<file path="src/rtl/pc_gen_if.sv">
// Fetch-PC control bus: hazard/execute/decode inputs toward the PC
// generator, and the generator's PC and RAS status back out.
interface pc_gen_if #(
  parameter int XLEN = 64
);
  logic            stall;
  logic            redirect;
  logic [XLEN-1:0] redirect_pc;
  logic            trap;
  logic [XLEN-1:0] trap_vec;
  logic            ras_push;
  logic            ras_pop;
  logic [XLEN-1:0] pc_out;
  logic [XLEN-1:0] pc_next;
  logic            ras_empty;
  logic            ras_full;
  logic            ras_hit;

  // Driver side (pipeline control / testbench)
  modport master (
    output stall, redirect, redirect_pc, trap, trap_vec, ras_push, ras_pop,
    input  pc_out, pc_next, ras_empty, ras_full, ras_hit
  );

  // PC generator side
  modport slave (
    input  stall, redirect, redirect_pc, trap, trap_vec, ras_push, ras_pop,
    output pc_out, pc_next, ras_empty, ras_full, ras_hit
  );
endinterface

</file>
<file path="src/rtl/pc_gen.sv">
// Fetch-stage program counter with a circular return-address stack.
// Next-PC priority: reset, trap, redirect, stall hold, RAS pop, PC+INC.
module pc_gen #(
  parameter int          XLEN      = 64,
  parameter logic [63:0] RESET_VEC = 64'h0,
  parameter int          INC       = 4,
  parameter int          DEPTH     = 4
) (
  input logic     clk,
  input logic     reset,
  pc_gen_if.slave bus
);
  localparam int PW = $clog2(DEPTH);
  localparam logic [PW:0] CNT_FULL = (PW+1)'(DEPTH);

  logic [XLEN-1:0] r_pc;
  logic [XLEN-1:0] r_ras [DEPTH];
  logic [PW-1:0]   r_top;
  logic [PW:0]     r_cnt;

  logic [XLEN-1:0] w_seq;
  logic [XLEN-1:0] w_next;
  logic            w_adv;
  logic            w_nonempty;
  logic            w_hit;
  logic [PW-1:0]   w_top_inc;
  logic [PW-1:0]   w_top_dec;
  logic            w_ras_we;
  logic [PW-1:0]   w_ras_wa;
  logic [PW-1:0]   w_top_nxt;
  logic [PW:0]     w_cnt_nxt;

  // Next-PC selection; stack is only consulted when nothing higher-priority fires
  always_comb begin
    w_seq      = r_pc + XLEN'(INC);
    w_adv      = !bus.trap && !bus.redirect && !bus.stall;
    w_nonempty = (r_cnt != '0);
    w_hit      = w_adv && bus.ras_pop && w_nonempty;
    w_top_inc  = r_top + PW'(1);
    w_top_dec  = r_top - PW'(1);
    if (bus.trap)          w_next = bus.trap_vec;
    else if (bus.redirect) w_next = bus.redirect_pc;
    else if (bus.stall)    w_next = r_pc;
    else if (w_hit)        w_next = r_ras[r_top];
    else                   w_next = w_seq;
  end

  // RAS pointer/count/write control; push+pop on a non-empty stack swaps the top in place
  always_comb begin
    w_ras_we  = 1'b0;
    w_ras_wa  = r_top;
    w_top_nxt = r_top;
    w_cnt_nxt = r_cnt;
    if (bus.trap) begin
      w_top_nxt = '0;
      w_cnt_nxt = '0;
    end else if (w_adv) begin
      if (bus.ras_push && bus.ras_pop && w_nonempty) begin
        w_ras_we = 1'b1;
      end else if (bus.ras_push) begin
        // When full this lands on the oldest entry, overwriting it
        w_ras_we  = 1'b1;
        w_ras_wa  = w_top_inc;
        w_top_nxt = w_top_inc;
        if (r_cnt != CNT_FULL) w_cnt_nxt = r_cnt + (PW+1)'(1);
      end else if (bus.ras_pop && w_nonempty) begin
        w_top_nxt = w_top_dec;
        w_cnt_nxt = r_cnt - (PW+1)'(1);
      end
    end
  end

  // PC and stack bookkeeping registers
  always_ff @(posedge clk) begin
    if (reset) begin
      r_pc  <= XLEN'(RESET_VEC);
      r_top <= '0;
      r_cnt <= '0;
    end else begin
      r_pc  <= w_next;
      r_top <= w_top_nxt;
      r_cnt <= w_cnt_nxt;
    end
  end

  // Stack storage; contents need no reset since they are read only when count>0
  always_ff @(posedge clk) begin
    if (!reset && w_ras_we) r_ras[w_ras_wa] <= w_seq;
  end

  assign bus.pc_out    = r_pc;
  assign bus.pc_next   = w_next;
  assign bus.ras_empty = (r_cnt == '0);
  assign bus.ras_full  = (r_cnt == CNT_FULL);
  assign bus.ras_hit   = w_hit;
endmodule

</file>
<file path="src/flat_wrapper.sv">
// flat-port wrapper written by rule: the top's interface ports become plain ports
module pc_gen_flat 
#(
  parameter int          XLEN      = 64,
  parameter logic [63:0] RESET_VEC = 64'h0,
  parameter int          INC       = 4,
  parameter int          DEPTH     = 4
)
  (clk, reset, bus_stall, bus_redirect, bus_redirect_pc, bus_trap, bus_trap_vec, bus_ras_push, bus_ras_pop, bus_pc_out, bus_pc_next, bus_ras_empty, bus_ras_full, bus_ras_hit);
  pc_gen_if #(.XLEN(XLEN)) bus_i ();
  input logic clk;
  input logic reset;
  input wire logic [$bits(bus_i.stall)-1:0] bus_stall;
  input wire logic [$bits(bus_i.redirect)-1:0] bus_redirect;
  input wire logic [$bits(bus_i.redirect_pc)-1:0] bus_redirect_pc;
  input wire logic [$bits(bus_i.trap)-1:0] bus_trap;
  input wire logic [$bits(bus_i.trap_vec)-1:0] bus_trap_vec;
  input wire logic [$bits(bus_i.ras_push)-1:0] bus_ras_push;
  input wire logic [$bits(bus_i.ras_pop)-1:0] bus_ras_pop;
  output wire logic [$bits(bus_i.pc_out)-1:0] bus_pc_out;
  output wire logic [$bits(bus_i.pc_next)-1:0] bus_pc_next;
  output wire logic [$bits(bus_i.ras_empty)-1:0] bus_ras_empty;
  output wire logic [$bits(bus_i.ras_full)-1:0] bus_ras_full;
  output wire logic [$bits(bus_i.ras_hit)-1:0] bus_ras_hit;
  assign bus_i.stall = bus_stall;
  assign bus_i.redirect = bus_redirect;
  assign bus_i.redirect_pc = bus_redirect_pc;
  assign bus_i.trap = bus_trap;
  assign bus_i.trap_vec = bus_trap_vec;
  assign bus_i.ras_push = bus_ras_push;
  assign bus_i.ras_pop = bus_ras_pop;
  assign bus_pc_out = bus_i.pc_out;
  assign bus_pc_next = bus_i.pc_next;
  assign bus_ras_empty = bus_i.ras_empty;
  assign bus_ras_full = bus_i.ras_full;
  assign bus_ras_hit = bus_i.ras_hit;
  pc_gen #(.XLEN(XLEN), .RESET_VEC(RESET_VEC), .INC(INC), .DEPTH(DEPTH)) u_core (.clk(clk), .reset(reset), .bus(bus_i));
endmodule
</file>
<file path="config.mk">
export PLATFORM = asap7
export DESIGN_NAME = pc_gen_flat
export DESIGN_NICKNAME = d
export VERILOG_FILES = /design/src/rtl/pc_gen_if.sv /design/src/rtl/pc_gen.sv /design/src/flat_wrapper.sv
export SDC_FILE = /design/constraint.sdc
export NUM_CORES = 1
export LEC_CHECK = 0
export BUFFER_PORTS_ARGS = -buffer_cell BUFx3_ASAP7_75t_R
export CAP_MARGIN = 20
export CORE_MARGIN = 1.2
export CORE_UTILIZATION = 33
export CORNER = BC
export CTS_BUF_LIST = BUFx4_ASAP7_75t_R
export DETAILED_ROUTE_END_ITERATION = 8
export GPL_TIMING_DRIVEN = 0
export PLACE_DENSITY = 0.6
export SYNTH_ARGS = -nofsm -noshare
export SYNTH_HDL_FRONTEND = slang
export SYNTH_SLANG_ARGS = --single-unit
export TNS_END_PERCENT = 20
</file>
<file path="constraint.sdc">
# times in ps, capacitances in fF
create_clock -name clk -period 710 [get_ports clk]
set_input_delay 71 -clock clk [delete_from_list [all_inputs] [get_ports clk]]
set_output_delay 71 -clock clk [all_outputs]
set_load 10 [all_outputs]
</file>
Word-level counts from Yosys, hierarchy flattened
Memory sizes are Yosys's and may differ from the RTL's. A register that Yosys moved wholly into a read port is not among the register bits.
Index checks and enable logic that the tools add are counted.
- bits in registers: 69
- latch bits: 0
- memory bits (writable): 256
- memory bits (read-only): 0
- input bits: 135
- memories: 1
- memory list (name ; depth ; bits a word ; read ports ; clocked after memory_dff ; write ports ; RTL line ; text):
    u_core.r_ras ; 4 ; 64 ; 1 ; 1 ; 1 ; pc_gen.sv:17 ; logic [XLEN-1:0] r_ras [DEPTH];
- add/subtract/negate cells: 5
- multiply operators: 0
- div/mod/pow operators: 0
- magnitude comparators: 0
- eq/ne operators: 3
- shift operators: 0
- mux-type cells: 21
- bitwise logic cells: 1
- reductions and logical operators: 18
- operators by type and width (operator ; number):
    $mux W64 ; 4
    $add A64 B3 Y64 const B ; 1
    $mux W2 ; 8
    $mux W3 ; 3
    $logic_and A1 B1 Y1 ; 8
    $mux W1 ; 6
    $logic_not A1 Y1 ; 4
    $reduce_and A4 Y1 ; 1
    $add A3 B1 Y3 const B ; 1
    $eq A3 B3 Y1 const B ; 1
    $logic_not A3 Y1 ; 1
    $ne A3 B3 Y1 const B ; 1
    $reduce_and A3 Y1 ; 1
    $reduce_bool A3 Y1 ; 1
    $sub A3 B1 Y3 const B ; 1
    $add A2 B1 Y2 const B ; 1
    $ne A2 B1 Y1 const B ; 1
    $reduce_bool A2 Y1 ; 1
    $reduce_or A2 Y1 ; 1
    $sub A2 B1 Y2 const B ; 1
    $not A1 Y1 ; 1

Logic depth before layout (Yosys ltp)
Gate-level depths: netlist (run 1).
- depth in word-level cells: 9
- mapped depth: 12
- depth with buffers taken out: 9

Worst setup path before layout (run 1)
No wires, ideal clock.
- path type: input to output
- start point: input port bus_redirect
- end point: output port bus_pc_next[31]
- arrival: 322.4 ps
- data required time: 639.0 ps
- path slack: 316.6 ps
- stages on the path: 11
- buffers on the path: 5
- path through: BUFx2 > OR3x1 > OR3x1 > BUFx3 > INVx1 > BUFx3 > BUFx3 > BUFx2 > AO21x1 > AO22x1 > AO221x1
- longest elaborated chain between the ends: 9
- RTL lines (element ; RTL line ; text):
    start: declaration ; flat_wrapper.sv:14 ; input wire logic [$bits(bus_i.redirect)-1:0] bus_redirect;
    $logic_not A1 Y1 ; pc_gen.sv:36 ; w_adv = !bus.trap && !bus.redirect && !bus.stall;
    $logic_and A1 B1 Y1 (2 in series) ; pc_gen.sv:36 ;
    $logic_and A1 B1 Y1 (2 in series) ; pc_gen.sv:38 ; w_hit = w_adv && bus.ras_pop && w_nonempty;
    net bus_ras_hit ; flat_wrapper.sv:24 ; output wire logic [$bits(bus_i.ras_hit)-1:0] bus_ras_hit;
    $mux W64 ; pc_gen.sv:44 ; else if (w_hit) w_next = r_ras[r_top];
    $mux W64 ; pc_gen.sv:43 ; else if (bus.stall) w_next = r_pc;
    $mux W64 ; pc_gen.sv:42 ; else if (bus.redirect) w_next = bus.redirect_pc;
    $mux W64 ; pc_gen.sv:41 ; if (bus.trap) w_next = bus.trap_vec;
    end: declaration ; flat_wrapper.sv:21 ; output wire logic [$bits(bus_i.pc_next)-1:0] bus_pc_next;
The timed path passes the listed nets, and every way through them passes these cells.

Final worst setup path (run 1)
- start point: register u_core.r_cnt[0]
- end point: output port bus_pc_next[31]
- longest elaborated chain between the ends: 6
- RTL lines (element ; RTL line ; text):
    start: declaration ; pc_gen.sv:19 ; logic [PW:0] r_cnt;
    start signal: assignment ; pc_gen.sv:82 ; r_cnt <= w_cnt_nxt;
    $reduce_bool A3 Y1 ; pc_gen.sv:37 ; w_nonempty = (r_cnt != '0);
    $logic_and A1 B1 Y1 ; pc_gen.sv:38 ;
    $mux W64 ; pc_gen.sv:44 ;
    $mux W64 ; pc_gen.sv:43 ;
    $mux W64 ; pc_gen.sv:42 ;
    $mux W64 ; pc_gen.sv:41 ;
Every way passes these cells.

==> results.sh, run 1 <==
export IMPL_setup_viol=0
export IMPL_power_density_nw_per_um2=5960
export IMPL_routed_via_density=8.82
export IMPL_synth_seq_area_share_pct=35.5
export IMPL_die_area_um2=956
export IMPL_maxSlewHeadroom_pct=74.2
export IMPL_dr_first_iter_drc_count=608
export IMPL_power_internal_w=0.00128
export IMPL_hold_buffers=0
export IMPL_clk_pin_slew_ps=13
export IMPL_crit_type="reg -> out"
export IMPL_post_cts_resize_count=0
export IMPL_overflow=0
export IMPL_grt_pass1_vias=21100
export IMPL_postCtsSetupBuffers=0
export IMPL_slew_violations=0
export IMPL_critPathLaunchType="flip-flop"
export IMPL_drc=0
export IMPL_yosys_warnings=1
export IMPL_worst_setup_path_end_kind="output port"
export IMPL_clock_skew_ps=6.37
export IMPL_synth_seq_cells=327
export IMPL_yosys_top_cells_area="DFFHQNx1 (36%), AO21x1 (8.2%), NAND2x1 (7.0%)"
export IMPL_cellLeakagePower_nw=209
export IMPL_place_inst=2733
export IMPL_die_width_um=30.9
export IMPL_io_pins=266
export IMPL_syn_area_per_cell_um2=0.122
export IMPL_synth_cell_type_count=45
export IMPL_wl_per_cell_um=4.16
export IMPL_vias=25000
export IMPL_setup_slack_ps=205
export IMPL_yosys_area_top_type_share_pct=35.5
export IMPL_drive_gt1_share_pct=43.0
export IMPL_start_util_pct=33.3
export IMPL_path_max_fanout=10
export IMPL_clk_path_buf_depth=3
export IMPL_power_frac_clock_pct=31.0
export IMPL_drt_pass1_iterations=4
export IMPL_power_share_switching_pct=30.5
export IMPL_grt_max_degree=15
export IMPL_hp_class="in -> reg"
export IMPL_mostFrequentLayoutCell="DFFHQNx1"
export IMPL_max_vdd_ir_drop_mv=1.69
export IMPL_antennaDiodeCount=0
export IMPL_ant_nets=0
export IMPL_post_route_min_period_ps=505
export IMPL_numPortBuffers=261
export IMPL_cts_tree="done"
export IMPL_wirelength_um=11800
export IMPL_syn_area_um2=269
export IMPL_status="finished clean"
export IMPL_syn_instance_count=2209
export IMPL_detailed_place_hpwl_um=8550
export IMPL_grt_pass1_wl_um=15500
export IMPL_dp_slack_ps=255
export IMPL_fin_tns_setup_ps=0
export IMPL_finalCritPeriodShare_pct=71.2
export IMPL_syn2layout_area_growth_pct=14.9
export IMPL_cp_required_ps=639
export IMPL_cts_sinks=327
export IMPL_htreeDepth=2
export IMPL_fmax_mhz=1980
export IMPL_instances_no_fill=2830
export IMPL_core_area_um2=807
export IMPL_synthesis_nets=2344
export IMPL_arrival_ps=434
export IMPL_grt_use_total_pct=14.1
export IMPL_placementRows=105
export IMPL_hold_violations=0
export IMPL_die_y_um=30.9
export IMPL_cts_buffers_inserted=58
export IMPL_synthFlopType="DFFHQNx1"
export IMPL_drv_cap=0
export IMPL_p_seq_share_pct=45.5
export IMPL_synth_async_reset_ratio_pct=0
export IMPL_layout_common_cells="DFFHQNx1 (327), BUFx3 (271), AO21x1 (252), NAND2x1 (215), INVx1 (204)"
export IMPL_p_sw_w=0.000561
export IMPL_num_nets_final=2665
export IMPL_worst_pin_slew_ps=82.7
export IMPL_clk_latency_ps=81
export IMPL_clockRootBuffer="BUFx4"
export IMPL_combinationalPowerShare_pct=23.6
export IMPL_grt_setup_unrepaired="false"
export IMPL_synth_top_area_cell="DFFHQNx1"
export IMPL_gp_congestion=0.658
==> power by group through the flow <==
stage	clock, W	sequential [W]	combinational (W)
floorplan	0	0.000850	0.000323
global placement	0	0.000857	0.000427
detailed placement	0	0.000857	0.000428
CTS	0.000565	0.000835	0.000430
global route	0.000591	0.000838	0.000444
finish	0.000569	0.000836	0.000433
==> critical path, stage by stage, from the launching register on <==
cell      delay [ps]
DFFHQNx1          53
NAND3x1           26
INVx1             13
OR3x1             22
BUFx3             21
INVx1             18
BUFx3             27
BUFx3             30
BUFx2             41
AO21x1            19
AO22x1            21
AO221x1           23
BUFx3             22
==> cell usage after synthesis, types with 2 or more instances <==
cell      number
AND3x1        45
DFFHQNx1     327
AOI211x1       4
OR4x1         55
OA31x2         3
OA33x2         4
OR2x2         28
INVx1        204
BUFx6f         3
OA21x2       171
BUFx3         10
OAI21x1       25
AO32x1         9
OR5x1         14
AOI22x1        3
OA222x2        8
OAI22x1        4
AO21x1       252
AND2x4         3
BUFx2        175
AO222x2        3
OA211x2      153
NAND3x1        2
AOI21x1       19
OA22x2        21
OR4x2          2
AO221x1       26
AO22x1        11
AND2x2       121
XOR2x2         2
NAND2x1      215
NOR3x1        11
OR3x1         98
XNOR2x2       33
NOR2x1       135
==> sequential cells by signal (all words and copies together) (netlist names), named ones only <==
name / cells
u_core.bus.pc_out: 64
u_core.r_cnt: 3
u_core.r_ras: 256
u_core.r_top: 2
==> cell families after synthesis <==
kind of cell           share of synthesized area (%)
AO/OA/AOI/OAI                                   29.0
flip-flops                                      35.5
XOR/XNOR                                        2.16
AND/OR/NAND/NOR                                 24.8
buffers and inverters                           8.56
==> path summary, 6_finish.rpt <==
kind | from | slack (ps) | end | cells past startpoint
worst max register to register | u_core.r_cnt[0]$_SDFFE_PP0P_ | 369 | u_core.bus.pc_out[31]$_SDFF_PP0_ | 11
worst min register to register | u_core.r_ras[2][31]$_DFFE_PP_ | 45 | u_core.r_ras[2][31]$_DFFE_PP_ | 2
worst max-delay path | u_core.r_cnt[0]$_SDFFE_PP0P_ | 205 | bus_pc_next[31] | 12
worst min-delay path | bus_trap_vec[41] | 5 | u_core.bus.pc_out[41]$_SDFF_PP0_ | 2
==> layout make-up <==
type                       instances  area (um2)
clock inverter                     8       0.467
inverter                         204        8.92
clock buffer                      89        9.08
fill                            4091         498
buffer                           188        14.1
sequential                       327        95.4
multi-input combinational       1490         150
tap                              263        7.67
timing repair buffer             261        22.8
==> layer usage <==
metal / vias to the layer above / wire (um) / GRT usage, %
M7: - / 0 / 0
M6: 0 / 33 / 0.0969
M5: 20 / 590 / 4.53
M4: 434 / 1860 / 6.68
M3: 2598 / 5240 / 26.9
M2: 13600 / 4060 / 31.0
M1: 8271 / - / -
==> stage by stage <==
| stage | area (um2) | utilization (%) | power (W) | hold WS, ps |
|---|---|---|---|---|
| floorplan | 269 | - | 0.00117 | 43.6 |
| global placement | 299 | 37.1 | 0.00128 | 44.4 |
| detailed placement | 299 | 37.1 | 0.00129 | 44.5 |
| CTS | 309 | 38.2 | 0.00183 | 2.07 |
| global route | 309 | 38.2 | 0.00187 | 0.0187 |
| finish | 309 | 38.2 | 0.00184 | 5.21 |
No activity file was read; power rests on OpenSTA's default activity.
==> run 2: changes to the inputs <==
--- a/config.mk
+++ b/config.mk
@@ -13,7 +13,7 @@
 export CTS_BUF_LIST = BUFx4_ASAP7_75t_R
 export DETAILED_ROUTE_END_ITERATION = 8
 export GPL_TIMING_DRIVEN = 0
-export PLACE_DENSITY = 0.6
+export PLACE_DENSITY = 0.62
 export SYNTH_ARGS = -nofsm -noshare
 export SYNTH_HDL_FRONTEND = slang
 export SYNTH_SLANG_ARGS = --single-unit
==> constraint.sdc (replaced) <==
# times in ps, capacitances in fF
create_clock -name clk -period 430 [get_ports clk]
set_input_delay 43 -clock clk [delete_from_list [all_inputs] [get_ports clk]]
set_output_delay 43 -clock clk [all_outputs]
set_load 10 [all_outputs]
==> run 2 against run 1 <==
  * Sequential share of layout area fell by 1.3 points
  * Non-clock buffer count rose by 162
  * Worst hold slack got worse by 1.7 ps
  * Clock-buffer cell count fell by 1
  * The run now ends with negative setup slack unresolved
  * Critical path depth fell by 2
==> results.sh, run 2 (same netlist as run 1, synthesis figures left out) <==
export IMPL_finalCritPeriodShare_pct=101
export IMPL_violations="negative setup slack"
export IMPL_fill_cells=4043
export IMPL_power_density_nw_per_um2=9550
export IMPL_r2r_end="u_core.r_ras[3][62]$_DFFE_PP_"
export IMPL_routed_via_density=8.56
export IMPL_rrSetupSlack_ps=117
export IMPL_start_util_pct=33.3
export IMPL_cellLeakagePower_nw=220
export IMPL_final_core_utilization_pct=39.9
export IMPL_instances_no_fill=2993
export IMPL_status="finished with violations"
export IMPL_cp_top_family="simple AND/OR/NAND/NOR gates"
export IMPL_mostFrequentLayoutCell="DFFHQNx1"
export IMPL_cts_tree="done"
export IMPL_clk_path_buf_depth=3
export IMPL_crit_path_start="u_core.bus.pc_out[6]$_SDFF_PP0_"
export IMPL_drive_gt1_share_pct=47.0
export IMPL_crit_chain="OR5x1 > BUFx6f > OR4x2 > OR3x1 > BUFx6f > OR4x1 > XNOR2x1 > OA211x2 > OR2x2 > BUFx6f"
export IMPL_htreeDepth=2
export IMPL_max_stage_delay_ps=44
export IMPL_clk_pin_slew_ps=14
export IMPL_hp_class="in -> reg"
export IMPL_worstReg2RegStart="u_core.bus.pc_out[6]$_SDFF_PP0_"
export IMPL_crit_type="reg -> out"
export IMPL_slowest_stage="DFFHQNx1"
export IMPL_maxSlewHeadroom_pct=73.4
export IMPL_worst_setup_path_end_kind="output port"
export IMPL_wirelength_um=11600
export IMPL_post_route_min_period_ps=433
export IMPL_numPortBuffers=261
export IMPL_grt_pass1_wl_um=15500
export IMPL_critPathLaunchType="flip-flop"
export IMPL_fin_tns_setup_ps=-3.05
export IMPL_drv_cap=0
export IMPL_vias=25600
export IMPL_dr_first_iter_drc_count=681
export IMPL_placementRows=105
export IMPL_path_max_fanout=7
export IMPL_ant_nets=0
export IMPL_wl_per_cell_um=3.89
export IMPL_setup_viol=2
export IMPL_holdCritStartpoint="bus_trap_vec[33]"
export IMPL_regMostFlops="u_core.r_ras"
export IMPL_die_y_um=30.9
export IMPL_syn2layout_area_growth_pct=19.9
export IMPL_drc=0
export IMPL_reg2regPathDepth=11
export IMPL_grt_setup_unrepaired="true"
export IMPL_hold_violations=0
export IMPL_seqCellArea_um2=95.5
export IMPL_clock_skew_ps=5.92
export IMPL_core_area_um2=807
export IMPL_io_pins=266
export IMPL_clockRootBuffer="BUFx4"
export IMPL_p_total_w=0.00308
export IMPL_crit_buf_inv=3
export IMPL_gp_congestion=0.662
export IMPL_cp_required_ps=387
export IMPL_fin_hold_ws_ps=3.52
export IMPL_detailed_place_hpwl_um=8410
export IMPL_drt_pass1_iterations=7
export IMPL_max_vdd_ir_drop_mv=2.56
export IMPL_largest_reg_flops=256
export IMPL_multi_input_area_um2=150
export IMPL_worst_pin_slew_ps=85.1
export IMPL_place_inst=2733
export IMPL_grt_pass1_vias=21700
export IMPL_die_area_um2=956
export IMPL_cts_buffers_inserted=57
export IMPL_antennaDiodeCount=0
export IMPL_fmax_mhz=2310
export IMPL_grt_max_degree=20
export IMPL_num_nets_final=2826
export IMPL_hold_depth=3
export IMPL_grt_use_total_pct=13.9
export IMPL_layout_common_cells="DFFHQNx1 (320), BUFx2 (302), BUFx3 (293), AO21x1 (251), NAND2x1 (215)"
export IMPL_overflow=0
export IMPL_clk_latency_ps=81
export IMPL_setup_slack_ps=-2.59
export IMPL_arrival_ps=390
export IMPL_cts_sinks=327
export IMPL_cp_common_cell="BUFx6f"
export IMPL_m2_length_um=3960
export IMPL_worstHoldEndpoint="u_core.bus.pc_out[33]$_SDFF_PP0_"
export IMPL_dr_wl_m3_um=5260
export IMPL_wl_m4_um=1910
export IMPL_slew_violations=0
export IMPL_die_width_um=30.9
-- run 2: cell count changes in the layout (fill, tap and decap cells not counted), moves of 5 or more --
cell / delta
BUFx6f: +7
BUFx3: +22
BUFx4f: +5
DFFHQNx1: -7
DFFHQNx2: +7
BUFx2: +127
-- run 2: power by group --
part	switching [W]	internal [W]	leakage [nW]
Sequential	0.0000910	0.00129	48.3
Combinational	0.000397	0.000357	165
Clock	0.000452	0.000489	7.04
Total	0.000940	0.00214	220
-- run 2: layout make-up --
| class | instances | share of cell area, % |
|---|---|---|
| multi-input cells | 1490 | 46.7 |
| flip-flops and latches | 327 | 29.6 |
| repair buffers | 425 | 11.0 |
| plain buffers | 186 | 4.51 |
| clock buffers | 88 | 2.79 |
| inverters | 204 | 2.78 |
| well taps | 263 | 2.38 |
| clock inverters | 10 | 0.186 |
-- run 2: worst reg2reg max path, delay by kind of cell (launching register included) --
kind	cells	stage delay, ps
xor+xnor	1	22
compound gates	1	15
buf+inv	4	61
simple gates	5	166
flops	1	44
-- run 2: what timing repair did --
item,4_1_cts,5_1_grt
endpoints found under the hold margin,62,3
hold buffers,138,3
gates resized for setup,22,31
setup buffers,7,16
pin swaps,6,13
setup endpoints to repair,27,23
-- run 2: through the flow --
step                instance area [um2]  setup WS [ps]
floorplan                           269           68.6
global placement                    299           31.8
detailed placement                  299           34.9
CTS                                 320          -4.31
global route                        322          -7.95
finish                              322          -2.59
-- run 2: worst max path at each step --
stage	end	slack, ps	cells past startpoint
2_1_floorplan	bus_pc_next[31]	69	11
3_3_place_gp	bus_pc_next[31]	32	12
3_5_place_dp	bus_pc_next[31]	35	12
4_1_cts	bus_pc_next[62]	-4	11
5_1_grt	bus_pc_next[62]	-8	10
6_report	bus_pc_next[62]	-3	10
-- run 2: layer usage --
| metal | vias to the layer above | GRT usage, % |
|---|---|---|
| M1 | 8595 | - |
| M2 | 13900 | 30.8 |
| M3 | 2731 | 26.9 |
| M4 | 419 | 6.33 |
| M5 | 2 | 4.20 |
| M6 | 0 | 0 |
| M7 | - | 0 |
==> run 3: changes to the inputs <==
--- a/config.mk
+++ b/config.mk
@@ -7,7 +7,6 @@
 export LEC_CHECK = 0
 export BUFFER_PORTS_ARGS = -buffer_cell BUFx3_ASAP7_75t_R
 export CAP_MARGIN = 20
-export CORE_MARGIN = 1.2
 export CORE_UTILIZATION = 33
 export CORNER = BC
 export CTS_BUF_LIST = BUFx4_ASAP7_75t_R
==> constraint.sdc (replaced) <==
# times in ps, capacitances in fF
create_clock -name clk -period 430 [get_ports clk]
set_input_delay 21.5 -clock clk [delete_from_list [all_inputs] [get_ports clk]]
set_output_delay 21.5 -clock clk [all_outputs]
set_load 10 [all_outputs]
==> run 3 against run 2 <==
  * Critical endpoint is now bus_pc_next[63]
  * Sequential power about the same
  * Sequential share of layout area decreased by 0.96 points
  * Power increased by 1.0%
  * Critical path depth increased by 1
  * The flow now finishes without violations
  * Fmax increased by 2.3%
  * Critical path type unchanged
==> results.sh, run 3 (same netlist as run 1, synthesis figures left out) <==
export IMPL_status="finished clean"
export IMPL_fin_hold_ws_ps=3.25
export IMPL_drive_gt1_share_pct=49.6
export IMPL_die_width_um=30.5
export IMPL_cellLeakagePower_nw=224
export IMPL_max_vdd_ir_drop_mv=2.49
export IMPL_wirelength_um=11800
export IMPL_cts_sinks=327
export IMPL_antennaDiodeCount=0
export IMPL_crit_type="reg -> out"
export IMPL_grt_max_degree=20
export IMPL_cts_buffers_inserted=58
export IMPL_syn2layout_area_growth_pct=23.9
export IMPL_clk_latency_ps=85
export IMPL_num_nets_final=2989
export IMPL_ant_nets=0
export IMPL_drv_cap=0
export IMPL_dr_first_iter_drc_count=609
export IMPL_detailed_place_hpwl_um=8370
export IMPL_overflow=0
export IMPL_layout_common_cells="BUFx2 (489), DFFHQNx1 (324), BUFx3 (275), AO21x1 (252), NAND2x1 (215)"
export IMPL_hp_class="in -> reg"
export IMPL_worstReg2RegStart="u_core.bus.pc_out[13]$_SDFF_PP0_"
export IMPL_drt_pass1_iterations=4
export IMPL_arrival_ps=401
export IMPL_die_y_um=30.5
export IMPL_mostFrequentLayoutCell="BUFx2"
export IMPL_wl_m4_um=1900
export IMPL_grt_pass1_wl_um=15800
export IMPL_start_util_pct=33.3
export IMPL_fmax_mhz=2360
export IMPL_holdCritStartpoint="bus_redirect_pc[27]"
export IMPL_power_density_nw_per_um2=9340
export IMPL_grt_use_total_pct=14.6
export IMPL_setup_viol=0
export IMPL_fin_tns_setup_ps=0
export IMPL_vias=26300
export IMPL_post_route_min_period_ps=423
export IMPL_dr_wl_m3_um=5340
export IMPL_clockRootBuffer="BUFx4"
export IMPL_maxSlewHeadroom_pct=72.8
export IMPL_gp_congestion=0.678
export IMPL_grt_setup_unrepaired="false"
export IMPL_io_pins=266
export IMPL_critPathLaunchType="flip-flop"
export IMPL_grt_pass1_vias=23100
export IMPL_worst_pin_slew_ps=87.2
export IMPL_rrSetupSlack_ps=92
export IMPL_drc=0
export IMPL_clk_pin_slew_ps=14
export IMPL_clock_skew_ps=7.58
export IMPL_regMostFlops="u_core.r_ras"
export IMPL_r2r_end="u_core.bus.pc_out[53]$_SDFF_PP0_"
export IMPL_clk_path_buf_depth=3
export IMPL_cp_required_ps=409
export IMPL_routed_via_density=8.32
export IMPL_numPortBuffers=261
export IMPL_cts_tree="done"
export IMPL_worst_setup_path_end_kind="output port"
export IMPL_wl_per_cell_um=3.72
export IMPL_htreeDepth=2
export IMPL_reg2regPathDepth=10
export IMPL_finalCritPeriodShare_pct=98.4
export IMPL_path_max_fanout=8
export IMPL_slew_violations=0
export IMPL_die_area_um2=932
export IMPL_hold_violations=0
export IMPL_worstHoldEndpoint="u_core.bus.pc_out[27]$_SDFF_PP0_"
export IMPL_placementRows=105
export IMPL_hold_depth=6
export IMPL_core_area_um2=807
export IMPL_m2_length_um=3920
export IMPL_largest_reg_flops=256
-- run 3: worst max-delay path, stage by stage, from the launching register on --
cell,delay (ps)
DFFHQNx1,38
BUFx6f,15
OR5x1,31
BUFx6f,17
OR4x2,43
OR3x1,26
BUFx6f,16
OR3x1,27
XNOR2x2,25
AO21x1,22
AO22x1,23
BUFx3,21
-- run 3: worst max path at each step --
stage	to	from	slack [ps]	cells past startpoint
after floorplan	bus_pc_next[31]	u_core.r_cnt[0]$_SDFFE_PP0P_	90	11
final	bus_pc_next[63]	u_core.bus.pc_out[2]$_SDFF_PP0_	7	11
after detailed placement	bus_pc_next[31]	u_core.r_cnt[0]$_SDFFE_PP0P_	68	12
after global routing	bus_pc_next[62]	u_core.bus.pc_out[2]$_SDFF_PP0_	0.1	11
after CTS	bus_pc_next[41]	u_core.r_cnt[2]$_SDFFE_PP0P_	1	10
after global placement	bus_pc_next[31]	u_core.r_cnt[0]$_SDFFE_PP0P_	69	12
-- run 3: where the power goes --
group	switching, W	total [W]	internal [W]
sequential	0.0000914	0.00138	0.00129
clock	0.000477	0.000932	0.000455
combinational	0.000407	0.000794	0.000387
total	0.000976	0.00311	0.00213
-- run 3: per-layer routing --
| metal | part of all wire (%) | track usage [%] | vias to the layer above |
|---|---|---|---|
| M1 | - | - | 8922 |
| M2 | 33 | 31.6 | 14100 |
| M3 | 45 | 28.6 | 2759 |
| M4 | 16 | 6.72 | 488 |
| M5 | 4.9 | 4.54 | 22 |
| M6 | 0.15 | 0 | 2 |
| M7 | 0 | 0 | - |
-- run 3: stage by stage --
step | cells | setup slack [ps] | instance area, um2 | utilization (%) | total power [W]
3_5_place_dp | 2733 | 67.7 | 299 | 37.1 | 0.00212
2_1_floorplan | 2209 | 90.1 | 269 | - | 0.00194
3_3_place_gp | 2733 | 69.5 | 299 | 37.1 | 0.00212
5_1_grt | 3157 | 0.111 | 333 | 41.2 | 0.00316
4_1_cts | 3145 | 1.02 | 331 | 41.1 | 0.00308
6_report | 3157 | 7.08 | 333 | 41.2 | 0.00311
-- run 3: area by class of cell --
cell class,instances,area (um2)
clock buffers,80,8.16
clock inverters,20,1.25
repair buffers,586,46.7
plain buffers,187,14.3
fillers,4034,474
flip-flops and latches,327,95.4
well taps,263,7.67
inverters,204,8.94
multi-input cells,1490,150
-- run 3: repair_timing --
item,CTS,global route
hold endpoints to repair,69,7
hold buffers,312,7
setup buffers,1,5
gates cloned,0,0
pin swaps,0,6
resized for setup,8,9
setup endpoints to repair,13,11
